<file path="config.mk">
export PLATFORM = ihp-sg13g2
export DESIGN_NAME = and_gate
export DESIGN_NICKNAME = d
export VERILOG_FILES = /design/src/rtl/and_gate.sv
export SDC_FILE = /design/constraint.sdc
export NUM_CORES = 1
export LEC_CHECK = 0
export ABC_CLOCK_PERIOD_IN_PS = 1550
export BUFFER_PORTS_ARGS = -buffer_cell sg13g2_buf_2
export CAP_MARGIN = 0
export CORE_AREA = 30 30 93 96
export DETAILED_ROUTE_END_ITERATION = 7
export DIE_AREA = 0 0 123 126
export MAX_ROUTING_LAYER = Metal4
export SLEW_MARGIN = 15
export SYNTH_ARGS = -nofsm -noshare
export SYNTH_HDL_FRONTEND = slang
export SYNTH_SLANG_ARGS = --single-unit
</file>
<file path="constraint.sdc">
create_clock -name clk -period 1.55 [get_ports clk]
set_input_delay 0.0775 -clock clk [delete_from_list [all_inputs] [get_ports clk]]
set_output_delay 0.0775 -clock clk [all_outputs]
set_load 0.02 [all_outputs]
</file>
<file path="src/rtl/and_gate.sv">
// and_gate: bitwise AND with combinational and registered outputs, per-bit rise pulses
// and a saturating rise counter on bit 0 of the registered output.
module and_gate #(
  parameter int WIDTH = 1,
  parameter int CNT_W = 8
) (
  input  logic             clk,
  input  logic             rst_n,
  input  logic [WIDTH-1:0] a,
  input  logic [WIDTH-1:0] b,
  output logic [WIDTH-1:0] c,
  output logic [WIDTH-1:0] c_q,
  output logic [WIDTH-1:0] c_rise,
  output logic [CNT_W-1:0] rise_cnt
);
  logic [WIDTH-1:0] c_q_prev;
  logic             rise_next;
  assign c         = a & b;
  assign c_rise    = c_q & ~c_q_prev;
  // Counter advances on the same edge that raises c_q[0], so it already shows the new count during the pulse.
  assign rise_next = c[0] & ~c_q[0];
  always_ff @(posedge clk or negedge rst_n)
    if (!rst_n) begin
      c_q      <= '0;
      c_q_prev <= '0;
      rise_cnt <= '0;
    end else begin
      c_q      <= c;
      c_q_prev <= c_q;
      if (rise_next && rise_cnt != '1) rise_cnt <= rise_cnt + 1'b1;
    end
endmodule

</file>
==> run_results.csv, run 1 <==
group,metric,value,unit
timing,skew,0.00608,ns
pwr,p_int,0.584,mW
grt,grt_pass1_wl,2.50,mm
worst_hold_path,hold_path_depth,2,
critical_path,worstPathArrival,1.10,ns
timing,slew_headroom,85.7,%
finish,fillers,278,
pwr,power.density,792,nW/um^2
critical_path,startpoint_type,"flop",
floorplan,tap_cells,0,
critical_path,cp-end-kind,"flop",
finish,drive_gt1_share,32.3,%
routing,wire_per_inst,27.7,um
finish,finish.net_count,68,
synth,synth_top_area_cell,"dfrbpq_1",
synth,syn_area_per_cell,19.2,um^2
outcome,status,"complete, no violations",
worst_hold_path,worst_hold_path.endpoint,"c_q",
routing,routed_wirelength,1.72,mm
critical_path,critPathMaxFanout,6,
pwr,netSwitchingPower,0.223,mW
critical_path,r2r_slack,0.50,ns
pwr,power,0.807,mW
critical_path,rr_startpoint,"rise_cnt[1]",
timing,min_period,1.05,ns
finish,stdcell_area,1020,um^2
clock_tree,cts-htree-levels,1,
synth,synth_ff_type,"dfrbpq_1",
clock_tree,clock_sinks,10,
timing,setup-violations-final,0,
critical_path,rr_worst_depth,3,
floorplan,pin_count,15,
timing,tightest_slew,0.358,ns
synth,synthTopCellsByCount,"10 x dfrbpq_1, 5 x nand2_1, 4 x mux2_1",
placement,gp_congestion,0.646,
grt,groute.usage.overall,2.22,%
synth,syn_nets,49,
synth,yosys_register_bits,10,
grt,grt_max_degree,9,
timing,hold_viol,0,
timing,drv_fanout,0,
timing,rsz0062_at_grt,"no",
pwr,p_leak,191,nW
worst_hold_path,hp-class,"in2reg",
routing,vias,354,
critical_path,worstSetupPathType,"reg2reg",
finish,multiInputGateArea,352,um^2
pwr,ir_drop,0.722,mV
synth,synth.area.top_cells,"dfrbpq_1 57%, mux2_1 8.4%, nand2_1 4.2%",
clock_tree,clkTransAtPathRegs,0.06,ns
timing,tns,0,ns
grt,grt_remaining_overflow,0,
routing,antenna_left,0,
timing,period_share,67.7,%
grt,antenna_found_initial,0,
floorplan,die_h,126,um
placement,numPortBuffers,14,
routing,drc,0,
clock_tree,cts_inserted_buffers,3,
synth,yosysMostFrequentCell,"dfrbpq_1",
critical_path,critPathRequiredTime,1.60,ns
grt,grt_pass1_vias,360,
synth,syn_inst,45,
clock_tree,cts_tree,"done",
finish,regArea,490,um^2
clock_tree,cts_setup_buffers,0,
pwr,p_clk_share,11.4,%
synth,synth.distinct_cells,19,
placement,dpl_cell_area,992,um^2
timing,timing.fmax,953,MHz
flow_run,max-cap-violations,0,
clock_tree,clock-root-buffer,"buf_2",
timing,maxSlewViolCount,0,
placement,hpwl,1.43,mm
floorplan,die_w,123,um
synth,yosysWarningCount,1,
clock_tree,clkLatencyLatePin,0.16,ns
pwr,combPwrFrac,26.3,%
clock_tree,hold_buffers,0,
finish,antenna_cells,0,
synth,netlist_area,865,um^2
routing,drtIter0Drc,17,
finish,area_growth,17.8,%
floorplan,die_area,15500,um^2
floorplan,core_area,4010,um^2
floorplan,start_util,21.6,%
synth,synth_top_area_share,56.6,%
routing,viasPerCell,5.71,
critical_path,timing.rr.end,"rise_cnt[6]",
worst_hold_path,min_from,"a",
floorplan,row_count,17,
pwr,p_seq_share,62.3,%
routing,dr.pass1.iters,4,
pwr,sw_frac_of_total,27.6,%
clock_tree,cts.repair.resized,0,
synth,synth_seq_area_share,56.6,%
clock_tree,clockBufferDepth,2,
[power groups by stage]
stage	clock (mW)	combinational [mW]	sequential [mW]
floorplan	0	0.0923	0.539
global placement	0	0.216	0.506
detailed placement	0	0.218	0.511
CTS	0.0953	0.220	0.504
global route	0.105	0.235	0.511
finish	0.0916	0.213	0.503
[worst max-delay path by stage]
stage,start,to,slack (ns)
after CTS,rise_cnt[1],rise_cnt[6],0.51
after detailed placement,c_q,rise_cnt[3],0.51
after floorplan,rise_cnt[1],rise_cnt[6],0.58
after global routing,rise_cnt[1],rise_cnt[6],0.45
final,rise_cnt[1],rise_cnt[6],0.50
after global placement,rise_cnt[1],rise_cnt[6],0.55
[critical path: stages (launching register included)]
cell and delay [ns]:
dfrbpq_1 0.24, nand4_1 0.35, nor3_2 0.16, mux2_1 0.19
[metrics by stage]
step                      instances  hold WS, ns  util [%]  setup WS, ns
after floorplan                  45        0.175         -         0.580
after global placement           59        0.211      24.8         0.547
after detailed placement         59        0.223      24.8         0.514
after CTS                        62       0.0815      25.4         0.508
after global routing             62       0.0757      25.4         0.449
final                            62       0.0834      25.4         0.500
[final cells by class]
type	instances	area share, %
clock buffers	3	2.67
flip-flops and latches	10	48.0
repair buffers	15	13.2
multi-input cells	31	34.5
inverters	3	1.60
[layer usage]
layer | GRT usage, % | vias up | wire length [um] | share of wire (%)
Metal5 | - | - | 0 | 0
Metal4 | 0 | 0 | 10 | 0.58
Metal3 | 2.48 | 2 | 733 | 43
Metal2 | 4.09 | 152 | 972 | 57
Metal1 | - | 200 | - | -
[cell usage in the layout (no fill, tap or decap)]
cell type and count:
a21o_1 2, a21oi_1 1, and2_1 2, and4_1 1, buf_1 1, buf_2 17
dfrbpq_1 10, inv_1 3, mux2_1 4, mux2_2 1, nand2_1 5, nand2b_1 2
nand3b_1 1, nand4_1 2, nor2_1 2, nor2b_1 2, nor3_1 1, nor3_2 2
nor4_1 1, o21ai_1 2
[kinds of logic (layout without fill, tap and decap cells)]
logic type / after synthesis / count (layout) / synth area share (%)
flip-flops: 10 / 10 / 56.6
buffers and inverters: 4 / 21 / 2.73
AO/OA/AOI/OAI: 5 / 5 / 6.08
multiplexers: 5 / 5 / 10.7
AND/OR/NAND/NOR: 21 / 21 / 23.9
[state kept, by name (all words and copies together), names as in the netlist]
name	cells
rise_cnt	8
c_q_prev	1
c_q	1
No activity file was read; power rests on OpenSTA's default activity.
==> run 2, diff against run 1 <==
ABC_CLOCK_PERIOD_IN_PS = 1000   (was 1550)
clock period = 1 ns   (was 1.55 ns; I/O delays follow)
==> run_results.csv, run 2 (synthesized netlist as in run 1, its figures left out) <==
group,metric,value,unit
finish,fillers,284,
flow_run,max-cap-violations,0,
routing,drc,0,
floorplan,start_util,21.6,%
timing,skew,0.00396,ns
finish,final_cell_mix,"18 x buf_2, 10 x dfrbpq_1, 5 x nand2_1",
routing,wl_metal2,1.02,mm
timing,slew_headroom,91.9,%
clock_tree,cts_inserted_buffers,3,
grt,grt_remaining_overflow,0,
pwr,power,1.25,mW
critical_path,worstSetupPathType,"reg2reg",
finish,drive_gt1_share,32.8,%
floorplan,die_h,126,um
pwr,sw_frac_of_total,27.4,%
pwr,ir_drop,3.53,mV
finish,area_growth,19.7,%
routing,wire_per_inst,27.3,um
pwr,power.density,1210,nW/um^2
routing,drtIter0Drc,39,
clock_tree,clkTransAtPathRegs,0.06,ns
pwr,p_seq_share,62.3,%
clock_tree,hold_buffers,0,
critical_path,critPathMaxFanout,6,
routing,vias,372,
critical_path,critPathRequiredTime,1.05,ns
floorplan,die_w,123,um
timing,rsz0062_at_grt,"no",
clock_tree,cts-htree-levels,1,
floorplan,pin_count,15,
finish,finish.net_count,70,
clock_tree,clkLatencyLatePin,0.16,ns
timing,min_period,0.891,ns
clock_tree,clock_sinks,10,
pwr,p_leak,188,nW
timing,period_share,89.1,%
routing,antenna_left,0,
critical_path,worstPathArrival,0.94,ns
pwr,p_int,0.909,mW
worst_hold_path,hp-class,"in2reg",
clock_tree,clock-root-buffer,"buf_2",
pwr,netSwitchingPower,0.342,mW
placement,numPortBuffers,14,
routing,dr_wl_metal3,719,um
grt,grt_max_degree,9,
finish,antenna_cells,0,
critical_path,cp-end-kind,"flop",
grt,gr-usage-metal3,2.48,%
timing,timing.fmax,1120,MHz
clock_tree,clockBufferDepth,2,
finish,largest_reg_flops,8,
floorplan,core_area,4010,um^2
clock_tree,cts_tree,"done",
clock_tree,cts_setup_buffers,0,
placement,hpwl,1.41,mm
routing,dr.pass1.iters,3,
critical_path,startpoint_type,"flop",
routing,metal4WireLength,3,um
finish,largest_register,"rise_cnt",
pwr,combPwrFrac,26.7,%
routing,routed_wirelength,1.75,mm
finish,top_regs,"rise_cnt (8), c_q (1), c_q_prev (1)",
placement,gp_congestion,0.644,
grt,metal4_usage,0,%
timing,tightest_slew,0.204,ns
floorplan,tap_cells,0,
grt,use_metal2,4.27,%
routing,viasPerCell,5.81,
timing,hold_viol,0,
grt,busiest_layer,"Metal2",
grt,grt_pass1_vias,403,
timing,setup-violations-final,0,
grt,grt_pass1_wl,2.76,mm
timing,holdWs,0.0602,ns
grt,groute.usage.overall,2.27,%
timing,tns,0,ns
clock_tree,cts.repair.resized,0,
finish,mostFrequentLayoutCell,"buf_2",
timing,maxSlewViolCount,0,
pwr,p_clk_share,11.0,%
floorplan,die_area,15500,um^2
grt,antenna_found_initial,0,
timing,drv_fanout,0,
outcome,status,"complete, no violations",
floorplan,row_count,17,
-- run 2: changes by cell type in the layout (fill, tap and decap cells not counted), sizes merged --
cell  change
buf       +2
-- run 2: per-stage QoR --
step / utilization, % / std cells / worst slack, ns / cell area (um^2)
after floorplan: - / 45 / 0.0296 / 865
after global placement: 25.2 / 61 / 0.140 / 1010
after detailed placement: 25.2 / 61 / 0.116 / 1010
after CTS: 25.8 / 64 / 0.0947 / 1040
after global routing: 25.8 / 64 / 0.0210 / 1040
final: 25.8 / 64 / 0.109 / 1040
-- run 2: layer usage --
metal   vias up  part of all wire (%)
Metal5        -                     0
Metal4        0                  0.17
Metal3        4                    41
Metal2      165                    59
Metal1      203                     -
-- run 2: final timing paths --
path | start | end | slack [ns] | cells past startpoint
max | rise_cnt[1] | rise_cnt[6] | 0.11 | 4
min | a | c_q | 0.06 | 2
max reg2reg | rise_cnt[1] | rise_cnt[6] | 0.11 | 4
min reg2reg | c_q | c_q_prev | 0.24 | 0
max in group asynchronous | rst_n | c_q_prev | 0.65 | 2
min in group asynchronous | rst_n | rise_cnt[7] | 0.08 | 1
-- run 2: worst max-delay path, cell delays in order (launching register included) --
cell	delay, ns
dfrbpq_1	0.23
nand4_1	0.12
buf_1	0.14
nor3_2	0.11
mux2_1	0.18
-- run 2: power groups by stage --
stage                     Combinational (mW)  Sequential [mW]  Clock (mW)
final                                  0.334            0.779       0.138
after global routing                   0.371            0.799       0.155
after CTS                              0.346            0.784       0.144
after detailed placement               0.345            0.793           0
after global placement                 0.339            0.785           0
after floorplan                        0.143            0.835           0
-- run 2: final cells by class --
class	instances	area [um^2]	area share (%)
Multi-Input combinational cell	31	352	34.0
Clock buffer	3	27.2	2.63
Inverter	3	16.3	1.58
Sequential cell	10	490	47.3
Timing Repair Buffer	17	151	14.5
==> run 3, diff against run 2 <==
GPL_TIMING_DRIVEN = 0   (was not set)
==> run_results.csv, run 3 (synthesized netlist as in run 1, its figures left out) <==
group,metric,value,unit
outcome,status,"complete, no violations",
pwr,power,1.26,mW
timing,slew_headroom,90.9,%
grt,groute.usage.overall,2.29,%
routing,dr.pass1.iters,2,
timing,maxSlewViolCount,0,
critical_path,worstPathArrival,0.97,ns
clock_tree,cts_inserted_buffers,3,
critical_path,r2r_slack,0.09,ns
critical_path,slowest_stage,"dfrbpq_1",
pwr,power.density,1210,nW/um^2
critical_path,cp-end-kind,"flop",
floorplan,core_area,4010,um^2
finish,regArea,490,um^2
grt,antenna_found_initial,0,
critical_path,timing.rr.end,"rise_cnt[3]",
critical_path,worst_path_dominant_cell_family,"simple AND/OR/NAND/NOR gates",
flow_run,max-cap-violations,0,
critical_path,rr_worst_depth,4,
finish,antenna_cells,0,
worst_hold_path,hp-class,"in2async",
timing,min_period,0.909,ns
finish,top_regs,"rise_cnt (8), c_q (1), c_q_prev (1)",
finish,fillers,277,
pwr,ir_drop,2.66,mV
clock_tree,cts.repair.resized,0,
timing,setup-violations-final,0,
critical_path,worstSetupPathType,"reg2reg",
routing,wire_per_inst,27.7,um
finish,final_cell_mix,"17 x buf_2, 10 x dfrbpq_1, 5 x nand2_1",
placement,dpl_cell_area,1000,um^2
pwr,p_leak,189,nW
floorplan,row_count,17,
placement,hpwl,1.43,mm
grt,grt_remaining_overflow,0,
clock_tree,clock_sinks,10,
routing,vias,361,
floorplan,pin_count,15,
timing,skew,0.00308,ns
grt,grt_pass1_vias,378,
critical_path,critPathRequiredTime,1.06,ns
critical_path,cp_cell_sequence,"nand3b_1, buf_1, nor3_1, mux2_1",
routing,viasPerCell,5.64,
placement,gp_congestion,0.640,
routing,drtIter0Drc,23,
finish,utilization,26.0,%
timing,hold_viol,0,
critical_path,worst-path-buf-inv,1,
finish,stdcell_area,1040,um^2
clock_tree,clkTransAtPathRegs,0.06,ns
timing,holdWs,0.0556,ns
grt,grt_pass1_wl,2.68,mm
floorplan,tap_cells,0,
floorplan,die_area,15500,um^2
finish,area_growth,20.3,%
clock_tree,clockBufferDepth,2,
clock_tree,cts_tree,"done",
timing,drv_fanout,0,
critical_path,critPathMaxFanout,8,
finish,mostFrequentLayoutCell,"buf_2",
floorplan,die_w,123,um
floorplan,start_util,21.6,%
clock_tree,clock-root-buffer,"buf_2",
finish,drive_gt1_share,32.8,%
finish,finish.net_count,70,
critical_path,startpoint_type,"flop",
finish,largest_register,"rise_cnt",
routing,antenna_left,0,
timing,timing.fmax,1100,MHz
routing,routed_wirelength,1.77,mm
critical_path,crit_path_max_incr_delay,0.20,ns
placement,numPortBuffers,14,
clock_tree,cts-htree-levels,1,
routing,drc,0,
critical_path,rr_startpoint,"c_q",
finish,multiInputGateArea,352,um^2
floorplan,die_h,126,um
timing,tns,0,ns
timing,tightest_slew,0.228,ns
clock_tree,clkLatencyLatePin,0.16,ns
timing,rsz0062_at_grt,"no",
finish,largest_reg_flops,8,
timing,period_share,90.9,%
grt,grt_max_degree,9,
run 3: changes by cell type in the layout (fill, tap and decap cells not counted):
| cell | change |
|---|---|
| buf_2 | -1 |
| buf_4 | +1 |
run 3: per-layer routing:
metal	up-vias	wire length, um	global-route usage (%)
Metal2	159	1040	4.30
Metal1	202	-	-
Metal5	-	0	-
Metal4	0	0	0
Metal3	0	735	2.50
run 3: repair_timing:
action	CTS	global route
hold buffers	0	0
endpoints found under the hold margin	0	0
setup endpoints to repair	4	0
setup buffers	1	0
run 3: where the power goes:
part / internal [mW] / switching (mW)
Clock: 0.0598 / 0.0855
Sequential: 0.695 / 0.0844
Combinational: 0.159 / 0.180
run 3: stage by stage:
step,worst slack (ns),cells
2_1_floorplan,0.0296,45
3_5_place_dp,-0.0495,60
4_1_cts,0.0781,64
3_3_place_gp,-0.0186,59
5_1_grt,0.0182,64
6_report,0.0906,64
run 3: worst max path at each step:
| stage | startpoint | endpoint | cells after the start |
|---|---|---|---|
| detailed placement | rise_cnt[3] | rise_cnt[6] | 3 |
| global route | c_q | rise_cnt[3] | 4 |
| CTS | c_q | rise_cnt[3] | 4 |
| global placement | rise_cnt[1] | rise_cnt[6] | 3 |
| finish | c_q | rise_cnt[3] | 4 |
| floorplan | rise_cnt[1] | rise_cnt[6] | 3 |
run 3: area by class of cell:
cell class              instances  share of cell area, %
flip-flops and latches         10                   47.0
multi-input cells              31                   33.8
repair buffers                 16                   14.3
clock buffers                   3                   2.61
inverters                       3                   1.57
plain buffers                   1                  0.697
